--- config.mk ---
export PLATFORM = ihp-sg13g2
export DESIGN_NAME = branch_predictor_bht_flat
export DESIGN_NICKNAME = d
export VERILOG_FILES = /design/src/rtl/branch_predictor_bht_if.sv /design/src/rtl/branch_predictor_bht.sv /design/src/flat_wrapper.sv
export SDC_FILE = /design/constraint.sdc
export NUM_CORES = 1
export LEC_CHECK = 0
export CAP_MARGIN = 20
export CORE_AREA = 18 18 108 111
export DETAILED_ROUTE_END_ITERATION = 8
export DIE_AREA = 0 0 126 129
export DONT_BUFFER_PORTS = 1
export PLACE_DENSITY = 0.74
export SYNTH_ARGS = -nofsm -noshare
export SYNTH_HDL_FRONTEND = slang
export SYNTH_SLANG_ARGS = --single-unit
export TNS_END_PERCENT = 30
--- constraint.sdc ---
create_clock -name CLOCK -period 1.3 [get_ports CLOCK]
set_clock_uncertainty 0.15 [all_clocks]
set_input_delay 0 -clock CLOCK [delete_from_list [all_inputs] [get_ports CLOCK]]
set_output_delay 0 -clock CLOCK [all_outputs]
set_load 0.1 [all_outputs]
--- src/rtl/branch_predictor_bht_if.sv ---
// Lookup/update bundle between the IF/EX pipeline (master) and the branch history table (slave).
interface branch_predictor_bht_if #(
    parameter int IDX_W = 3,
    parameter int CNT_W = 16
);
    logic [IDX_W-1:0] ADDR;
    logic             PREDICTION;
    logic [IDX_W-1:0] PRED_IDX;
    logic             UPDATE_VALID;
    logic [IDX_W-1:0] UPDATE_IDX;
    logic             UPDATE_TAKEN;
    logic             UPDATE_PRED;
    logic [CNT_W-1:0] BRANCHES;
    logic [CNT_W-1:0] MISSES;

    modport master (
        output ADDR, UPDATE_VALID, UPDATE_IDX, UPDATE_TAKEN, UPDATE_PRED,
        input  PREDICTION, PRED_IDX, BRANCHES, MISSES
    );

    modport slave (
        input  ADDR, UPDATE_VALID, UPDATE_IDX, UPDATE_TAKEN, UPDATE_PRED,
        output PREDICTION, PRED_IDX, BRANCHES, MISSES
    );
endinterface

--- src/rtl/branch_predictor_bht.sv ---
// Branch history table of saturating counters with combinational lookup and registered training.
// Optional gshare indexing (global history xor address) is enabled with macro GSHARE_EN.
module branch_predictor_bht #(
    parameter int IDX_W = 3,
    parameter int CTR_W = 2,
    parameter int CNT_W = 16
) (
    input  logic                 CLOCK,
    input  logic                 RESET,
    branch_predictor_bht_if.slave bus
);
    localparam int DEPTH = 2 ** IDX_W;
    localparam logic [CTR_W-1:0] CTR_INIT = CTR_W'((2 ** (CTR_W - 1)) - 1);

    function automatic logic [CTR_W-1:0] sat_inc_ctr(input logic [CTR_W-1:0] c);
        return (c == {CTR_W{1'b1}}) ? c : c + 1'b1;
    endfunction

    function automatic logic [CTR_W-1:0] sat_dec_ctr(input logic [CTR_W-1:0] c);
        return (c == '0) ? c : c - 1'b1;
    endfunction

    function automatic logic [CNT_W-1:0] sat_inc_cnt(input logic [CNT_W-1:0] c);
        return (c == {CNT_W{1'b1}}) ? c : c + 1'b1;
    endfunction

    logic [CTR_W-1:0] bht_q [DEPTH];
    logic [CTR_W-1:0] ctr_d;
    logic [CNT_W-1:0] branches_q, branches_d;
    logic [CNT_W-1:0] misses_q, misses_d;
    logic [IDX_W-1:0] pred_idx;

`ifdef GSHARE_EN
    logic [IDX_W-1:0] ghr_q, ghr_d;

    assign ghr_d    = {ghr_q[IDX_W-2:0], bus.UPDATE_TAKEN};
    assign pred_idx = bus.ADDR ^ ghr_q;

    // History shifts only on resolved branches; lookups never speculate into it.
    always_ff @(posedge CLOCK or posedge RESET) begin
        if (RESET) begin
            ghr_q <= '0;
        end else if (bus.UPDATE_VALID) begin
            ghr_q <= ghr_d;
        end
    end
`else
    assign pred_idx = bus.ADDR;
`endif

    // Lookup reads the registered table, so a same-cycle update is not bypassed.
    assign bus.PRED_IDX   = pred_idx;
    assign bus.PREDICTION = bht_q[pred_idx][CTR_W-1];
    assign bus.BRANCHES   = branches_q;
    assign bus.MISSES     = misses_q;

    always_comb begin
        ctr_d      = bus.UPDATE_TAKEN ? sat_inc_ctr(bht_q[bus.UPDATE_IDX])
                                      : sat_dec_ctr(bht_q[bus.UPDATE_IDX]);
        branches_d = sat_inc_cnt(branches_q);
        misses_d   = (bus.UPDATE_TAKEN != bus.UPDATE_PRED) ? sat_inc_cnt(misses_q) : misses_q;
    end

    always_ff @(posedge CLOCK or posedge RESET) begin
        if (RESET) begin
            for (int i = 0; i < DEPTH; i++) begin
                bht_q[i] <= CTR_INIT;
            end
            branches_q <= '0;
            misses_q   <= '0;
        end else if (bus.UPDATE_VALID) begin
            bht_q[bus.UPDATE_IDX] <= ctr_d;
            branches_q            <= branches_d;
            misses_q              <= misses_d;
        end
    end
endmodule

--- src/flat_wrapper.sv ---
// flat-port wrapper written by rule: the top's interface ports become plain ports
module branch_predictor_bht_flat 
#(
    parameter int IDX_W = 3,
    parameter int CTR_W = 2,
    parameter int CNT_W = 16
)
  (CLOCK, RESET, bus_ADDR, bus_UPDATE_VALID, bus_UPDATE_IDX, bus_UPDATE_TAKEN, bus_UPDATE_PRED, bus_PREDICTION, bus_PRED_IDX, bus_BRANCHES, bus_MISSES);
  branch_predictor_bht_if #(.IDX_W(IDX_W), .CNT_W(CNT_W)) bus_i ();
  input  logic CLOCK;
  input  logic RESET;
  input wire logic [$bits(bus_i.ADDR)-1:0] bus_ADDR;
  input wire logic [$bits(bus_i.UPDATE_VALID)-1:0] bus_UPDATE_VALID;
  input wire logic [$bits(bus_i.UPDATE_IDX)-1:0] bus_UPDATE_IDX;
  input wire logic [$bits(bus_i.UPDATE_TAKEN)-1:0] bus_UPDATE_TAKEN;
  input wire logic [$bits(bus_i.UPDATE_PRED)-1:0] bus_UPDATE_PRED;
  output wire logic [$bits(bus_i.PREDICTION)-1:0] bus_PREDICTION;
  output wire logic [$bits(bus_i.PRED_IDX)-1:0] bus_PRED_IDX;
  output wire logic [$bits(bus_i.BRANCHES)-1:0] bus_BRANCHES;
  output wire logic [$bits(bus_i.MISSES)-1:0] bus_MISSES;
  assign bus_i.ADDR = bus_ADDR;
  assign bus_i.UPDATE_VALID = bus_UPDATE_VALID;
  assign bus_i.UPDATE_IDX = bus_UPDATE_IDX;
  assign bus_i.UPDATE_TAKEN = bus_UPDATE_TAKEN;
  assign bus_i.UPDATE_PRED = bus_UPDATE_PRED;
  assign bus_PREDICTION = bus_i.PREDICTION;
  assign bus_PRED_IDX = bus_i.PRED_IDX;
  assign bus_BRANCHES = bus_i.BRANCHES;
  assign bus_MISSES = bus_i.MISSES;
  branch_predictor_bht #(.IDX_W(IDX_W), .CTR_W(CTR_W), .CNT_W(CNT_W)) u_core (.CLOCK(CLOCK), .RESET(RESET), .bus(bus_i));
endmodule
==> results of run 1 <==
-- what timing repair did --
| action | in CTS | in global routing |
|---|---|---|
| gates resized for setup | 0 | 6 |
| hold buffers | 16 | 0 |
| setup endpoints to repair | 0 | 18 |
| endpoints found under the hold margin | 47 | 0 |
| setup buffers | 0 | 6 |
-- cells by family after synthesis --
logic type | synth area share (%)
simple gates | 20.9
flops | 54.3
compound gates | 8.34
mux | 9.97
xor+xnor | 4.69
buf+inv | 1.84
-- flip-flops by register name (all words and copies together) (netlist names) --
register             flops
u_core.bus.MISSES       16
u_core.bht_q            16
u_core.bus.BRANCHES     16
-- through the flow --
step	cells	cell area, um^2	setup WS (ns)	power [mW]	setup TNS (ns)
2_1_floorplan	230	4390	-0.109	3.78	-0.769
3_3_place_gp	271	4690	0.0392	4.00	0
3_5_place_dp	271	4690	0.0233	4.02	0
4_1_cts	300	5110	0.00426	4.67	0
5_1_grt	307	5180	-0.0822	4.87	-0.278
6_report	307	5180	0.00279	4.67	0
-- final cells by class --
type	instances	area, um^2
clock buffer	13	160
fill	402	2960
inverter	6	32.7
multi-input combinational	170	1920
sequential	48	2400
timing repair buffer	70	664
-- routing by layer --
metal,vias up,GRT usage (%),part of all wire [%]
Metal1,1005,-,-
Metal2,855,19.4,55
Metal5,-,0,0
Metal3,46,9.86,42
Metal4,0,0,3.2
-- report_power, final --
part	switching [mW]	internal, mW	total [mW]
Combinational	1.08	0.363	1.44
Sequential	0.154	2.48	2.63
Clock	0.307	0.289	0.596
Total	1.54	3.13	4.67
-- worst max-delay path, cell delays in order (launching register included) --
cell,delay (ns)
dfrbpq_2,0.20
and4_1,0.20
nand3_1,0.13
nor4_2,0.18
buf_1,0.12
nand3_1,0.08
xnor2_1,0.12
-- how the worst min path moves through the flow --
stage,to,slack (ns),cells past startpoint,start
finish,u_core.bht_q[0]$_DFFE_PP1P_,0.007,4,bus_UPDATE_IDX[1]
global route,u_core.bht_q[3]$_DFFE_PP0P_,0.01,4,bus_UPDATE_IDX[0]
CTS,u_core.bht_q[0]$_DFFE_PP1P_,0.002,4,bus_UPDATE_IDX[1]
detailed placement,bus_PRED_IDX[2],-0.15,0,bus_ADDR[2]
global placement,bus_PRED_IDX[2],-0.15,0,bus_ADDR[2]
floorplan,u_core.bus.BRANCHES[0]$_DFFE_PP0P_,-0.03,2,bus_UPDATE_VALID
-- cells in the mapped netlist, drive strengths merged, types with 6 or more instances --
cell	number	share of area [%]
dfrbpq	48	54
nor2	42	7.1
a21oi	35	7.3
nand2	15	2.5
xnor2	10	3.4
and2	9	1.9
nand3	9	1.9
mux4	8	7.0
mux2	7	2.9
buf	6	1.1
inv	6	0.75
nand2b	6	1.3
nand4	6	1.5
==> qor.yml, run 1 <==
critical_path:
  cp_max_fo: 4
  cp-endpoint: "u_core.bus.MISSES[11]$_DFFE_PP0P_"
  worstSetupStartpoint: "u_core.bus.MISSES[2]$_DFFE_PP0P_"
  rr_worst_depth: 6
  arrival_ns: 1.25
  crit-reg2reg-launch: "u_core.bus.MISSES[2]$_DFFE_PP0P_"
  critPathKind: "reg -> reg"
  cp-start-kind: "register"
  required_ns: 1.25
  endpoint_kind: "register"
  rr_endpoint: "u_core.bus.MISSES[11]$_DFFE_PP0P_"
  rrSetupSlack_ns: 0.003
grt:
  grt-ovfl-total: 0
  grt_max_degree: 10
  grt_pass1_vias: 1910
  track_usage_pct: 6.98
  antenna_found_initial: 0
  grt_pass1_wl_mm: 12.3
final_layout:
  antennaDiodeCount: 0
  final_cell_mix: "buf_1 (51), nor2_1 (40), a21oi_1 (34)"
  area_delta_synth_final_pct: 19.7
  final_common_cell: "buf_1"
  drive_gt1_share_pct: 17.6
  final_nets: 316
  post-route-util_pct: 63.7
floorplanning:
  die_h_um: 129
  row_count: 24
  coreArea_um2: 8140
  die_area_um2: 16300
  taps: 0
  start_util_pct: 53.2
  ios: 47
  fp.dieW_um: 126
power:
  cellPowerDensity_nw_per_um2: 900
  p_leak_nw: 216
  ir_drop_uv: 7070
synthesis:
  syn_nets: 241
  synth_cells: 230
  ys.flop_type: "dfrbpq_1"
  synth.distinct_cells: 26
  syn_avg_cell_area_um2: 18.8
  yosysWarnings: 1
  ys_ff_latch: 48
  yosysSeqAreaShare_pct: 54.3
  synth_area_um2: 4330
detailed_routing:
  drt_wl_total_mm: 7.66
  drt-metal2-wl_mm: 4.21
  drt_iter0_drc: 145
  drtPass1Iterations: 4
  wl_per_cell_um: 24.9
  vias: 1906
  viasPerCell: 6.21
  drcViolationCount: 0
  final_antenna_net_count: 0
  wl_metal3_mm: 3.21
  route.metal4.wl_um: 244
sta:
  drv_fanout: 0
  drv_slew: 0
  hold_slack_ns: 0.00661
  fin_crit_ns: 1.30
  hold_viol: 0
  setup_violations: 0
  rsz0062_at_grt: "true"
  relSlewSlack_pct: 79.5
  worst_pin_slew_ns: 0.514
  finalCritPeriodShare_pct: 99.8
  fmax_mhz: 771
clock_network:
  ctsHtreeMaxLevel: 3
  max-clock-path-buffers: 2
  cts_tree: "built"
  cts_buffers: 9
  cts_root_buffer: "buf_4"
  path_clk_slew_ns: 0.05
  clock_latency_ns: 0.23
  numClockSinks: 48
placed_design:
  place.gp.congestion: 0.507
  hpwlAfterDp_mm: 5.44
  io_buffers: 0
outcome:
  status: "completed"
job:
  maxCapViolCount: 0
min_path:
  hp-class: "in -> reg"
Note: power is estimated with default switching activity, not from simulation.
==> inputs of run 2 (changes only) <==
--- a/config.mk
+++ b/config.mk
@@ -11,6 +11,8 @@
 export DIE_AREA = 0 0 126 129
 export DONT_BUFFER_PORTS = 1
 export PLACE_DENSITY = 0.74
+export REMOVE_ABC_BUFFERS = 1
+export SLEW_MARGIN = 20
 export SYNTH_ARGS = -nofsm -noshare
 export SYNTH_HDL_FRONTEND = slang
 export SYNTH_SLANG_ARGS = --single-unit
==> run 2 against run 1 <==
The flow now finishes with violations (hold timing). Global-route usage fell by 0.12 points. Combinational power barely moved. Clock power fell by 8.4%. Via count fell by 0.63%. First-iteration DRC count fell by 37%. Clock-buffer cell count fell by 4. Final area fell by 0.77%. Setup slack improved by 0.013 ns. Cell count rose by 1.6%. Power fell by 2.0%. Sequential power fell by 2%. Core utilization fell by 0.49 points. Critical path type unchanged.
==> qor.yml, run 2 (synthesis gave the netlist of run 1 again) <==
outcome:
  status: "finished, violations left"
  failed_checks: "hold timing"
final_layout:
  final_cell_mix: "buf_1 (56), dfrbpq_1 (48), nor2_1 (40)"
  final-seq-area_um2: 2350
  design_area_um2: 5140
  final_common_cell: "buf_1"
  area_delta_synth_final_pct: 18.8
  post-route-util_pct: 63.2
  final_nets: 325
  multi_input_area_um2: 1910
  antennaDiodeCount: 0
  instances_no_fill: 312
  fillers: 409
  drive_gt1_share_pct: 8.01
sta:
  worst_pin_slew_ns: 0.496
  fin_ws_ns: 0.0160
  fin_crit_ns: 1.28
  drv_fanout: 0
  relSlewSlack_pct: 80.2
  drv_slew: 0
  fmax_mhz: 779
  rsz0062_at_grt: "true"
  hold_slack_ns: -0.00217
  setup_violations: 0
  finalCritPeriodShare_pct: 98.8
  hold_viol: 1
grt:
  grt_pass1_vias: 1990
  grt-ovfl-total: 0
  use_metal4_pct: 0
  grt_pass1_wl_mm: 12.2
  grt_use_metal3_pct: 10.8
  antenna_found_initial: 0
  top_usage_layer: "Metal2"
  track_usage_pct: 6.86
  grt_max_degree: 10
  metal2_usage_pct: 17.5
power:
  cellPowerDensity_nw_per_um2: 889
  p_leak_nw: 214
  ir_drop_uv: 6450
job:
  maxCapViolCount: 0
min_path:
  hold_depth: 4
  hold_start: "bus_UPDATE_IDX[1]"
  hp-class: "in -> reg"
  whs_endpoint: "u_core.bht_q[4]$_DFFE_PP1P_"
critical_path:
  rr_worst_depth: 6
  arrival_ns: 1.23
  endpoint_kind: "register"
  required_ns: 1.25
  rr_endpoint: "u_core.bus.MISSES[12]$_DFFE_PP0P_"
  rrSetupSlack_ns: 0.02
  cp-start-kind: "register"
  crit-reg2reg-launch: "u_core.bus.MISSES[0]$_DFFE_PP0P_"
  critPathKind: "reg -> reg"
  cp_max_fo: 2
floorplanning:
  fp.dieW_um: 126
  die_h_um: 129
  ios: 47
  start_util_pct: 53.2
  taps: 0
  row_count: 24
  coreArea_um2: 8140
  die_area_um2: 16300
clock_network:
  clock_latency_ns: 0.23
  ctsHtreeMaxLevel: 3
  max-clock-path-buffers: 2
  cts_root_buffer: "buf_4"
  cts_buffers: 9
  path_clk_slew_ns: 0.04
  numClockSinks: 48
  cts_tree: "built"
detailed_routing:
  final_antenna_net_count: 0
  drcViolationCount: 0
  viasPerCell: 6.07
  drtPass1Iterations: 4
  wl_per_cell_um: 24.4
  drt_wl_total_mm: 7.63
  drt_iter0_drc: 91
  vias: 1894
placed_design:
  dp_cells: 280
  hpwlAfterDp_mm: 5.62
  io_buffers: 0
  place.gp.congestion: 0.490
  dp_slack_ns: -0.0833
  place_area_um2: 4700
run 2: layout make-up:
cell class | instances | area share [%]
multi-input cells | 170 | 37.1
inverters | 6 | 0.635
flip-flops and latches | 48 | 45.7
repair buffers | 79 | 14.0
clock buffers | 9 | 2.54
run 2: what timing repair did:
item | CTS | global route
pin swaps | 4 | 5
setup endpoints to repair | 8 | 24
setup buffers | 3 | 5
hold endpoints to repair | 44 | 0
hold buffers | 14 | 0
gates resized for setup | 2 | 6
run 2: critical path, stage by stage, from the launching register on:
cell      delay [ns]
dfrbpq_1        0.18
and4_1          0.19
nand3_1         0.12
nor4_2          0.15
buf_2           0.12
nand4_1         0.13
xnor2_1         0.13
run 2: stage by stage:
step	hold WS (ns)	TNS, ns	power (mW)
after floorplan	-0.150	-7.31	3.71
final	-0.00217	0	4.57
after detailed placement	-0.150	-0.166	3.99
after CTS	0.00124	0	4.61
after global routing	0.00220	-0.355	4.78
after global placement	-0.150	-0.00894	3.97
run 2: routing by layer:
layer | up-vias | part of all wire [%] | wire, um
Metal5 | - | 0 | 0
Metal4 | 0 | 0.89 | 68
Metal3 | 17 | 43 | 3300
Metal2 | 856 | 56 | 4260
Metal1 | 1021 | - | -
run 2: power breakdown:
part	internal, mW	switching [mW]
Combinational	0.373	1.07
Sequential	2.44	0.146
Clock	0.254	0.292
Total	3.07	1.51
run 2: worst max-delay path by stage:
stage	from	to	slack [ns]
floorplan	u_core.bus.MISSES[1]$_DFFE_PP0P_	u_core.bus.MISSES[12]$_DFFE_PP0P_	-0.38
global placement	u_core.bus.MISSES[3]$_DFFE_PP0P_	u_core.bus.MISSES[10]$_DFFE_PP0P_	-0.009
detailed placement	u_core.bus.MISSES[3]$_DFFE_PP0P_	u_core.bus.MISSES[10]$_DFFE_PP0P_	-0.08
CTS	bus_UPDATE_VALID	u_core.bus.BRANCHES[10]$_DFFE_PP0P_	0.0006
global route	u_core.bus.MISSES[2]$_DFFE_PP0P_	u_core.bus.MISSES[12]$_DFFE_PP0P_	-0.09
finish	u_core.bus.MISSES[0]$_DFFE_PP0P_	u_core.bus.MISSES[12]$_DFFE_PP0P_	0.02
==> inputs of run 3 (changes only) <==
--- a/config.mk
+++ b/config.mk
@@ -7,11 +7,12 @@
 export LEC_CHECK = 0
 export CAP_MARGIN = 20
 export CORE_AREA = 18 18 108 111
+export CTS_CLUSTER_DIAMETER = 200
 export DETAILED_ROUTE_END_ITERATION = 8
 export DIE_AREA = 0 0 126 129
 export DONT_BUFFER_PORTS = 1
 export PLACE_DENSITY = 0.74
-export REMOVE_ABC_BUFFERS = 1
+export SKIP_CTS_REPAIR_TIMING = 1
 export SLEW_MARGIN = 20
 export SYNTH_ARGS = -nofsm -noshare
 export SYNTH_HDL_FRONTEND = slang
==> run 3 against run 2 <==
The run still ends with hold timing unresolved. Largest power group unchanged. Cell count down 2.2%. Flip-flop and latch count unchanged. Sequential share of layout area up 0.88 points. Routed wire length down 1.4%. Core utilization up 0.20 points. First-iteration DRC count up 60%.
==> qor.yml, run 3 (synthesis gave the netlist of run 1 again) <==
grt:
  grt_use_metal3_pct: 9.47
  grt-ovfl-total: 0
  antenna_found_initial: 0
  top_usage_layer: "Metal2"
  use_metal4_pct: 0
  grt_max_degree: 12
  metal2_usage_pct: 17.8
  grt_pass1_wl_mm: 11.5
  track_usage_pct: 6.51
  grt_pass1_vias: 1845
clock_network:
  path_clk_slew_ns: 0.05
  cts_tree: "built"
  cts_root_buffer: "buf_4"
  clock_latency_ns: 0.23
  max-clock-path-buffers: 2
  ctsHtreeMaxLevel: 3
  cts_buffers: 9
  numClockSinks: 48
sta:
  hold_viol: 5
  tns_ns: 0
  worst_pin_slew_ns: 0.514
  hold_slack_ns: -0.0130
  fmax_mhz: 772
  rsz0062_at_grt: "true"
  drv_fanout: 0
  drv_slew: 0
  fin_crit_ns: 1.30
  setup_violations: 0
  fin_ws_ns: 0.00433
  relSlewSlack_pct: 79.5
  finalCritPeriodShare_pct: 99.7
placed_design:
  dp_cells: 271
  place_area_um2: 4690
  dp_slack_ns: 0.0233
  io_buffers: 0
  hpwlAfterDp_mm: 5.44
  place.gp.congestion: 0.507
final_layout:
  area_delta_synth_final_pct: 19.1
  drive_gt1_share_pct: 17.4
  instances_no_fill: 305
  post-route-util_pct: 63.4
  antennaDiodeCount: 0
  final_common_cell: "buf_1"
  design_area_um2: 5160
  final_cell_mix: "buf_1 (51), nor2_1 (40), a21oi_1 (34)"
  fillers: 405
  final_nets: 314
min_path:
  hold_start: "bus_UPDATE_IDX[2]"
  hold_depth: 4
  hp-class: "in -> reg"
floorplanning:
  ios: 47
  taps: 0
  coreArea_um2: 8140
  die_h_um: 129
  die_area_um2: 16300
  start_util_pct: 53.2
  fp.dieW_um: 126
  row_count: 24
detailed_routing:
  final_antenna_net_count: 0
  wl_per_cell_um: 24.6
  vias: 1863
  drt_iter0_drc: 146
  drtPass1Iterations: 4
  wl_metal3_mm: 3.20
  drcViolationCount: 0
  route.metal4.wl_um: 162
  drt_wl_total_mm: 7.52
  viasPerCell: 6.11
  drt-metal2-wl_mm: 4.16
critical_path:
  critPathKind: "reg -> reg"
  required_ns: 1.25
  cp-start-kind: "register"
  crit-reg2reg-launch: "u_core.bus.MISSES[2]$_DFFE_PP0P_"
  arrival_ns: 1.24
  endpoint_kind: "register"
  worstSetupStartpoint: "u_core.bus.MISSES[2]$_DFFE_PP0P_"
  cp_max_fo: 4
  rr_worst_depth: 6
job:
  maxCapViolCount: 0
outcome:
  status: "finished, violations left"
  failed_checks: "hold timing"
power:
  power.total_mw: 4.66
  p_leak_nw: 217
  ir_drop_uv: 7160
  cellPowerDensity_nw_per_um2: 903
==> run 3: report_power, final <==
part | internal, mW | switching, mW | total, mW
Combinational | 0.361 | 1.07 | 1.43
Clock | 0.289 | 0.303 | 0.592
Sequential | 2.48 | 0.154 | 2.63
==> run 3: worst paths after layout <==
| kind | to | slack [ns] |
|---|---|---|
| setup / recovery | u_core.bus.MISSES[11]$_DFFE_PP0P_ | 0.004 |
| hold reg to reg | u_core.bus.MISSES[6]$_DFFE_PP0P_ | 0.14 |
| max in group asynchronous | u_core.bus.BRANCHES[14]$_DFFE_PP0P_ | 0.39 |
| hold / removal | u_core.bht_q[5]$_DFFE_PP0P_ | -0.01 |
| min in group asynchronous | u_core.bus.BRANCHES[0]$_DFFE_PP0P_ | 0.24 |
| setup reg to reg | u_core.bus.MISSES[11]$_DFFE_PP0P_ | 0.004 |
==> run 3: per-layer routing <==
metal / up-vias / part of all wire [%]
Metal5: - / 0
Metal4: 0 / 2.2
Metal3: 26 / 43
Metal2: 836 / 55
Metal1: 1001 / -
==> run 3: critical path, cell delays in order, from the launching register on <==
cell and delay (ns):
dfrbpq_2 0.20, and4_1 0.20, nand3_1 0.13, nor4_2 0.19, buf_1 0.12, nand3_1 0.08
xnor2_1 0.12
==> run 3: cell type report <==
class,instances,area [um^2],area share (%)
inverter,6,32.7,0.633
clock buffer,13,160,3.09
timing repair buffer,68,640,12.4
multi-input combinational,170,1920,37.3
sequential,48,2400,46.6
